## src/rtl/ram_arbiter.sv

```systemverilog
// ram_arbiter: shares one single-port synchronous RAM between instruction fetch (port 0) and load/store (port 1).
// Latency: req sampled in IDLE at edge E0, RAM strobe during the next cycle, ack/err/rdata registered after edge E2; 3 cycles per transaction.
// Backpressure: a requester holds req until ack; a losing request waits in IDLE with no timeout.
//
// Ports:
//   clock, nreset          rising-edge clock, asynchronous active-low reset
//   reqN/weN/addrN/wdataN  port N request, held until ackN (N = 0 fetch, 1 load/store)
//   ackN/rdataN/errN       1-cycle completion pulse, read data (held afterwards), out-of-range flag
//   ramR/ramW/addr/dataW   RAM strobes, address and write data (active only in ACCESS)
//   dataR                  RAM read data, registered inside the RAM
//   busy                   FSM not in IDLE
//
// Build option: define RAM_ARB_ROUND_ROBIN_EN to alternate grants on contention.
// Without it, port 1 always wins over port 0 (last_gnt is tracked but not consulted).

module ram_arbiter #(
  parameter int DWIDTH = 32,
  parameter int DEPTH  = 8
) (
  input  logic              clock,
  input  logic              nreset,
  input  logic              req0,
  input  logic              we0,
  input  logic [31:0]       addr0,
  input  logic [DWIDTH-1:0] wdata0,
  output logic              ack0,
  output logic [DWIDTH-1:0] rdata0,
  output logic              err0,
  input  logic              req1,
  input  logic              we1,
  input  logic [31:0]       addr1,
  input  logic [DWIDTH-1:0] wdata1,
  output logic              ack1,
  output logic [DWIDTH-1:0] rdata1,
  output logic              err1,
  output logic              ramR,
  output logic              ramW,
  output logic [31:0]       addr,
  output logic [DWIDTH-1:0] dataW,
  input  logic [DWIDTH-1:0] dataR,
  output logic              busy
);

  typedef enum logic [1:0] {
    IDLE   = 2'd0,
    ACCESS = 2'd1,
    RESP   = 2'd2
  } state_t;

  state_t             state_q, state_d;
  logic               gnt_q, gnt_d;            // granted port index
  logic               last_gnt_q, last_gnt_d;
  logic               we_q, we_d;
  logic [31:0]        lat_addr_q, lat_addr_d;
  logic [DWIDTH-1:0]  lat_wdata_q, lat_wdata_d;
  logic               oor_q, oor_d;            // latched address is out of range
  logic               ramr_q, ramr_d;
  logic               ramw_q, ramw_d;
  logic               ack0_q, ack0_d;
  logic               ack1_q, ack1_d;
  logic               err0_q, err0_d;
  logic               err1_q, err1_d;
  logic [DWIDTH-1:0]  rdata0_q, rdata0_d;
  logic [DWIDTH-1:0]  rdata1_q, rdata1_d;

  // Winner selection and the winner's request fields
  logic               pick1;
  logic               sel_we;
  logic [31:0]        sel_addr;
  logic [DWIDTH-1:0]  sel_wdata;
  logic               sel_oor;

  always_comb begin
    pick1 = req1;
`ifdef RAM_ARB_ROUND_ROBIN_EN
    // On contention hand the grant to the port that did not win last time.
    if (req0 && req1) begin
      pick1 = ~last_gnt_q;
    end
`endif
    sel_we    = pick1 ? we1    : we0;
    sel_addr  = pick1 ? addr1  : addr0;
    sel_wdata = pick1 ? wdata1 : wdata0;
    sel_oor   = (sel_addr >= 32'(DEPTH));
  end

  always_comb begin
    state_d     = state_q;
    gnt_d       = gnt_q;
    last_gnt_d  = last_gnt_q;
    we_d        = we_q;
    lat_addr_d  = lat_addr_q;
    lat_wdata_d = lat_wdata_q;
    oor_d       = oor_q;
    ramr_d      = 1'b0;
    ramw_d      = 1'b0;
    ack0_d      = 1'b0;
    ack1_d      = 1'b0;
    err0_d      = 1'b0;
    err1_d      = 1'b0;
    rdata0_d    = rdata0_q;
    rdata1_d    = rdata1_q;

    unique case (state_q)
      IDLE: begin
        if (req0 || req1) begin
          gnt_d       = pick1;
          we_d        = sel_we;
          lat_addr_d  = sel_addr;
          lat_wdata_d = sel_wdata;
          oor_d       = sel_oor;
          // Strobes are registered so they are clean for the whole ACCESS cycle;
          // an out-of-range address never reaches the RAM.
          ramr_d      = ~sel_we & ~sel_oor;
          ramw_d      =  sel_we & ~sel_oor;
          state_d     = ACCESS;
        end
      end
      ACCESS: begin
        state_d = RESP;
      end
      RESP: begin
        // The RAM registered its read at the end of ACCESS, so dataR is valid now;
        // capturing it here lines rdata up with the registered ack.
        if (gnt_q) begin
          ack1_d = 1'b1;
          err1_d = oor_q;
          if (!we_q && !oor_q) begin
            rdata1_d = dataR;
          end
        end else begin
          ack0_d = 1'b1;
          err0_d = oor_q;
          if (!we_q && !oor_q) begin
            rdata0_d = dataR;
          end
        end
        last_gnt_d = gnt_q;
        state_d    = IDLE;
      end
      default: begin
        state_d = IDLE;
      end
    endcase
  end

  always_ff @(posedge clock or negedge nreset) begin
    if (!nreset) begin
      state_q     <= IDLE;
      gnt_q       <= 1'b0;
      last_gnt_q  <= 1'b1;
      we_q        <= 1'b0;
      lat_addr_q  <= '0;
      lat_wdata_q <= '0;
      oor_q       <= 1'b0;
      ramr_q      <= 1'b0;
      ramw_q      <= 1'b0;
      ack0_q      <= 1'b0;
      ack1_q      <= 1'b0;
      err0_q      <= 1'b0;
      err1_q      <= 1'b0;
      rdata0_q    <= '0;
      rdata1_q    <= '0;
    end else begin
      state_q     <= state_d;
      gnt_q       <= gnt_d;
      last_gnt_q  <= last_gnt_d;
      we_q        <= we_d;
      lat_addr_q  <= lat_addr_d;
      lat_wdata_q <= lat_wdata_d;
      oor_q       <= oor_d;
      ramr_q      <= ramr_d;
      ramw_q      <= ramw_d;
      ack0_q      <= ack0_d;
      ack1_q      <= ack1_d;
      err0_q      <= err0_d;
      err1_q      <= err1_d;
      rdata0_q    <= rdata0_d;
      rdata1_q    <= rdata1_d;
    end
  end

  // Address and write data are only presented to the RAM during ACCESS.
  assign addr   = (state_q == ACCESS) ? lat_addr_q  : '0;
  assign dataW  = (state_q == ACCESS) ? lat_wdata_q : '0;
  assign ramR   = ramr_q;
  assign ramW   = ramw_q;
  assign ack0   = ack0_q;
  assign ack1   = ack1_q;
  assign err0   = err0_q;
  assign err1   = err1_q;
  assign rdata0 = rdata0_q;
  assign rdata1 = rdata1_q;
  assign busy   = (state_q != IDLE);

endmodule

```

## config.mk

```make
export PLATFORM = asap7
export DESIGN_NAME = ram_arbiter
export DESIGN_NICKNAME = d
export VERILOG_FILES = /design/src/rtl/ram_arbiter.sv
export SDC_FILE = /design/constraint.sdc
export NUM_CORES = 1
export LEC_CHECK = 0
export BUFFER_PORTS_ARGS = -buffer_cell BUFx2_ASAP7_75t_R
export CORE_MARGIN = 1
export CORE_UTILIZATION = 51
export CORNER = WC
export DETAILED_ROUTE_END_ITERATION = 12
export GPL_TIMING_DRIVEN = 0
export PLACE_DENSITY_LB_ADDON = 0.08
export SYNTH_ARGS = -nofsm -noshare
export SYNTH_HDL_FRONTEND = slang
export SYNTH_SLANG_ARGS = --single-unit
export TNS_END_PERCENT = 20
```

## constraint.sdc

```tcl
# times in ps, capacitances in fF
create_clock -name clock -period 490 [get_ports clock]
set_clock_uncertainty 10 [all_clocks]
set_input_delay 98 -clock clock [delete_from_list [all_inputs] [get_ports clock]]
set_output_delay 98 -clock clock [all_outputs]
set_load 2 [all_outputs]
```

==> reports/metrics.cfg, run 1 <==
[outcome]
outcome = finished with violations
violations = setup timing

[timing]
setup_ws_ps = -20.2
slew_viol_final = 0
setup_tns_ps = -1049
worst_pin_slew_ps = 154
finalSetupViolations = 63
period_share = 1.04
hold_viol_final = 0
layout_min_cycle_time_ps = 510
rsz0062_at_grt = yes
fmax_mhz = 1960
max-slew-margin-rel = 0.520

[hold_path]
min_from = req0
min_to = gnt_q
hold_path_class = input port to flip-flop
holdPathStages = 3

[drt]
route.detailed.wl_per_inst_um = 1.95
totalWireLength_mm = 2.69
drc = 0
dr.pass1.iters = 4
ant_nets = 0
viasPerCell = 6.26
num_vias = 8620
drtIter0Drc = 174

[critical_path]
crit_top_cell = BUFx12f
critPathRequiredTime_ps = 382
r2r_slack_ps = 38
reg2reg_to = lat_addr_q[30]
crit_path_start_kind = flip-flop
path_max_fanout = 10
slowest_delay_ps = 96
rr_worst_depth = 8
end_kind = output port
r2r_start = state_q[0]
cp_data_arrival_time_ps = 402
critical-path-slowest-cell = DFFASRHQNx1
worstSetupPathType = flip-flop to output port
worstPathCellList = INVx2, OR2x6, BUFx12f, BUFx12f, NOR2x1, BUFx3

[global_routing]
grt_pass1_vias = 8513
overflow = 0
grt_pass1_wl_mm = 4.20
grt_usage = 0.124
grt_max_degree = 53

[placed_design]
dpl.hpwl_mm = 2.10
port_buffers = 300
placedCellCount = 1304
gp_congestion = 0.578
placed_cell_area_um2 = 137

[die]
pin_count = 301
die_x_um = 16.3
rows = 52
die_y_um = 16.3
core_um2 = 201
start_util = 0.522
dieArea_um2 = 267

[synthesis]
syn-cell-area_um2 = 105
yosysSeqAreaShare = 0.502
ys_seq_elements = 139
ys_warn_count = 1
syn_inst = 760
synthDistinctLibCells = 24
avgSynthCellArea_um2 = 0.138

[clock_tree]
insertion_delay_ps = 123
cts_buffers = 17
cts_root_buf = BUFx4
ctsLongestPathBuffers = 2
cts_sinks = 139
cts_tree = done
path_clk_slew_ps = 23
h-tree-depth = 4

[power]
power.density_mw_per_mm2 = 7580
peakVddDrop_v = 0.00300
power_leakage_nw = 1710

[final_layout]
fin_nets = 1426
num_antenna_cells = 0
drive_gt1_frac = 0.393
fin_cells = 1376
fin_area_um2 = 148
area_growth_pct = 40.8

[run]
drv_cap = 0

==> logic make-up (layout without fill, tap and decap cells) <==
family                 count (synthesis)  after routing  synth area share
buffers and inverters                195            569             0.100
AND/OR/NAND/NOR                      220            220             0.188
other                                  1            139          0.000417
flip-flops                           139            139             0.502
AO/OA/AOI/OAI                        205            205             0.210
==> per-stage QoR <==
stage          hold WS, ps  utilization  total power [mW]  setup slack (ps)
2_1_floorplan         59.8            -             0.665              65.0
3_3_place_gp          76.5        0.676             0.798             -52.9
3_5_place_dp          77.3        0.681             0.804             -12.3
4_1_cts               8.16        0.734              1.12             -25.7
5_1_grt               8.49        0.735              1.16             -38.9
6_report              10.8        0.735              1.12             -20.2
==> cell usage in the layout (no fill, tap or decap) <==
master	Yosys	routed
OAI21x1	8	8
OR4x1	7	7
BUFx8	0	1
AND4x1	2	2
BUFx3	9	61
AO21x1	65	65
NAND2x1	67	67
INVx4	0	2
OA211x2	64	64
BUFx2	35	309
TIEHIx1	1	139
NOR2x2	0	3
CKINVDCx5p33	0	1
OR2x6	0	1
AND2x4	1	1
NOR2x1	127	124
INVx1	143	142
AND3x1	4	4
BUFx4f	6	6
BUFx4	0	1
BUFx24	0	2
AND5x1	2	2
BUFx12f	0	6
INVx5	0	4
INVx6	0	1
INVx2	1	2
AOI22x1	1	1
BUFx6f	1	10
BUFx10	0	18
INVx3	0	3
AND2x2	2	2
OA21x2	2	2
OR5x1	7	7
AOI21x1	65	65
DFFASRHQNx1	139	139
==> worst max path at each step <==
stage          startpoint  slack [ps]  depth (start not counted)             end
2_1_floorplan  state_q[1]          65                          5        addr[13]
3_3_place_gp       nreset         -53                          1  lat_addr_q[16]
3_5_place_dp   state_q[1]         -12                          6        addr[24]
4_1_cts        state_q[1]         -26                          6        addr[23]
5_1_grt        state_q[1]         -39                          6        addr[28]
6_report       state_q[1]         -20                          6        addr[17]
==> critical path, delay by kind of cell (launching register included) <==
family,cells,cell delay (ps)
buffers and inverters,4,116
DFF,1,96
and+or+nand+nor,2,63
==> cell usage after synthesis <==
library cell | n | area (um^2)
INVx1 | 143 | 6.25
NAND2x1 | 67 | 5.86
OR4x1 | 7 | 0.714
AND2x4 | 1 | 0.146
BUFx3 | 9 | 0.787
AND2x2 | 2 | 0.175
OAI21x1 | 8 | 0.933
BUFx2 | 35 | 2.55
AOI22x1 | 1 | 0.146
OA21x2 | 2 | 0.204
TIEHIx1 | 1 | 0.0437
AO21x1 | 65 | 5.69
INVx2 | 1 | 0.0583
AND4x1 | 2 | 0.204
OA211x2 | 64 | 7.46
BUFx4f | 6 | 0.700
NOR2x1 | 127 | 11.1
AND5x1 | 2 | 0.233
DFFASRHQNx1 | 139 | 52.7
AND3x1 | 4 | 0.350
OR5x1 | 7 | 0.816
OR2x2 | 1 | 0.0875
BUFx6f | 1 | 0.146
AOI21x1 | 65 | 7.58
==> repair_timing <==
action | in CTS | in global routing
setup endpoints to repair | 64 | 64
cloned | 3 | 0
hold buffers | 34 | 0
endpoints found under the hold margin | 103 | 0
pin swaps | 1 | 1
setup buffers | 4 | 0
==> layout make-up <==
| type | instances | area (um^2) |
|---|---|---|
| plain buffers | 51 | 5.34 |
| clock buffers | 20 | 3.95 |
| clock inverters | 11 | 1.24 |
| fillers | 1133 | 53.1 |
| inverters | 144 | 6.33 |
| multi-input cells | 425 | 42.0 |
| flip-flops and latches | 139 | 52.7 |
| well taps | 104 | 3.03 |
| tie cells | 139 | 6.08 |
| repair buffers | 343 | 27.1 |
==> registers in the layout (all words and copies together) (netlist names) <==
register and flops:
ack0 1, gnt_q 1, ramR 1, ack1 1
err0 1, rdata0 32, err1 1, lat_wdata_q 32
rdata1 32, ramW 1, oor_q 1, state_q 2
we_q 1, lat_addr_q 32
==> report_power, final <==
group	internal, mW	switching [mW]
logic	0.242	0.248
clock network	0.141	0.111
registers	0.314	0.0621
==> metal layers <==
layer,wire (um),GRT usage
M5,213,0.0614
M3,1240,0.238
M7,0,0
M4,393,0.0639
M6,0,0
M2,837,0.253
(Power assumes the default switching activity.)
==> run 2: changes to the inputs <==
==> constraint.sdc (replaced) <==
# times in ps, capacitances in fF
create_clock -name clock -period 490 [get_ports clock]
set_clock_uncertainty 10 [all_clocks]
set_input_delay 73.5 -clock clock [delete_from_list [all_inputs] [get_ports clock]]
set_output_delay 73.5 -clock clock [all_outputs]
set_load 2 [all_outputs]
==> reports/metrics.cfg, run 2 (synthesis results as in run 1) <==
[final_layout]
fillCellCount = 996  ; -12%
area_growth_pct = 51.7
fin_cells = 1533  ; +11%
fin_nets = 1583  ; +11%
num_antenna_cells = 0  ; unchanged
layout_common_cells = 467 x BUFx2, 142 x INVx1, 139 x DFFASRHQNx1, 139 x TIEHIx1, 124 x NOR2x1
final_common_cell = BUFx2
drive_gt1_frac = 0.460  ; +0.0667

[run]
drv_cap = 0  ; unchanged

[drt]
totalWireLength_mm = 2.86  ; +6.4%
ant_nets = 0  ; unchanged
viasPerCell = 6.11  ; -2.5%
route.detailed.wl_per_inst_um = 1.86  ; -4.5%
drtIter0Drc = 145  ; -17%
drc = 0  ; unchanged
num_vias = 9364  ; +8.6%
m2_length_um = 869  ; +3.8%
routed.top_layer = M5
routed-wl-m4_um = 402  ; +2.3%
wl_m3_mm = 1.39  ; +12%
dr.pass1.iters = 4  ; unchanged

[power]
power_leakage_nw = 1890  ; +10%
power.density_mw_per_mm2 = 7350  ; -3.1%
p_sw_uw = 435  ; +3.2%
swShare = 0.372  ; -0.00430
p_int_uw = 733  ; +5.1%
comb_power_share = 0.462  ; +0.023
pwr-share-clk = 0.216  ; -0.009
peakVddDrop_v = 0.00301  ; +0.53%
pwr-share-seq = 0.322  ; -0.014

[die]
die_y_um = 16.3  ; unchanged
dieArea_um2 = 267  ; unchanged
start_util = 0.522  ; unchanged
die_x_um = 16.3  ; unchanged
pin_count = 301  ; unchanged
rows = 52  ; unchanged
core_um2 = 201  ; unchanged

[clock_tree]
path_clk_slew_ps = 23  ; about the same
cts_tree = done
cts_sinks = 139  ; unchanged
cts_root_buf = BUFx4
insertion_delay_ps = 124  ; about the same
cts_buffers = 17  ; unchanged
h-tree-depth = 4  ; unchanged
ctsLongestPathBuffers = 2  ; unchanged

[timing]
worst_pin_slew_ps = 154  ; +0.665 ps
setup_ws_ps = 3.76  ; +23.9 ps
setup_tns_ps = 0  ; +1049 ps
fmax_mhz = 2060  ; +4.9%
max-slew-margin-rel = 0.518  ; -0.00208
hold_viol_final = 0  ; unchanged
period_share = 0.992  ; -0.0488
rsz0062_at_grt = yes
finalSetupViolations = 0  ; -100%
layout_min_cycle_time_ps = 486  ; -23.9 ps
slew_viol_final = 0  ; unchanged

[critical_path]
cp_data_arrival_time_ps = 403  ; about the same
worstSetupPathType = flip-flop to output port
r2r_slack_ps = 9  ; -28 ps
critPathRequiredTime_ps = 407  ; +24 ps
end_kind = output port
path_max_fanout = 10  ; unchanged
crit_path_start_kind = flip-flop

[global_routing]
grt_pass1_vias = 9249  ; +8.6%
grt_usage = 0.131  ; +0.00697
grt_pass1_wl_mm = 4.46  ; +6.2%
overflow = 0  ; unchanged
grt_max_degree = 53  ; unchanged

[placed_design]
placedCellCount = 1304  ; unchanged
dpl.hpwl_mm = 2.10  ; unchanged
dp_slack_ps = 12.2  ; +24.5 ps
port_buffers = 300  ; unchanged
gp_congestion = 0.578  ; unchanged

[hold_path]
hold_path_class = input port to flip-flop

[outcome]
outcome = finished clean

run 2: cell types whose count changed in the layout (fill, tap and decap cells not counted), sizes merged:
cell / before / now
BUF: 414 / 571
run 2: layout make-up:
type	instances	area (um^2)	area share
Buffer	51	5.34	0.0335
Tap cell	104	3.03	0.0190
Clock inverter	11	1.24	0.00778
Tie cell	139	6.08	0.0382
Sequential cell	139	52.7	0.331
Clock buffer	20	3.95	0.0248
Inverter	144	6.33	0.0397
Multi-Input combinational cell	425	42.0	0.264
Timing Repair Buffer	500	38.6	0.242
run 2: path summary, 6_finish.rpt:
| kind | start | end | depth (start not counted) |
|---|---|---|---|
| max reg2reg | state_q[0] | lat_addr_q[30] | 9 |
| max in group asynchronous | nreset | lat_addr_q[22] | 4 |
| max | state_q[1] | addr[17] | 6 |
| min in group asynchronous | nreset | rdata1[2] | 4 |
| min reg2reg | lat_wdata_q[18] | lat_wdata_q[18] | 1 |
| min | addr1[6] | lat_addr_q[6] | 4 |
run 2: timing repair:
action	4_1_cts	5_1_grt
gates cloned	3	0
endpoints found under the hold margin	164	7
hold buffers	183	8
pin swaps	1	1
setup endpoints to repair	64	64
setup buffers	4	0
run 2: power groups by stage:
stage	logic, mW	registers, mW	clock network [mW]
final	0.541	0.377	0.252
after global routing	0.565	0.381	0.262
after CTS	0.519	0.375	0.254
after detailed placement	0.423	0.381	0
after global placement	0.418	0.381	0
after floorplan	0.291	0.373	0
run 2: worst max-delay path: stages, from the launching register on:
cell and delay (ps):
DFFASRHQNx1 96, INVx2 20, OR2x6 45, BUFx12f 32, BUFx12f 32, NOR2x1 18, BUFx3 32
run 2: through the flow:
step	cell area (um^2)	hold WS, ps	utilization	power (mW)
2_1_floorplan	111	35.3	-	0.665
3_3_place_gp	136	76.5	0.676	0.798
3_5_place_dp	137	77.3	0.681	0.804
4_1_cts	158	0.0135	0.785	1.15
5_1_grt	159	0.252	0.792	1.21
6_report	159	3.15	0.792	1.17
run 2: layer usage:
metal  track usage  up-vias
M1               -     3588
M2           0.264     4848
M3           0.266      734
M4          0.0582      194
M5          0.0568        0
M6               0        0
M7               0        -
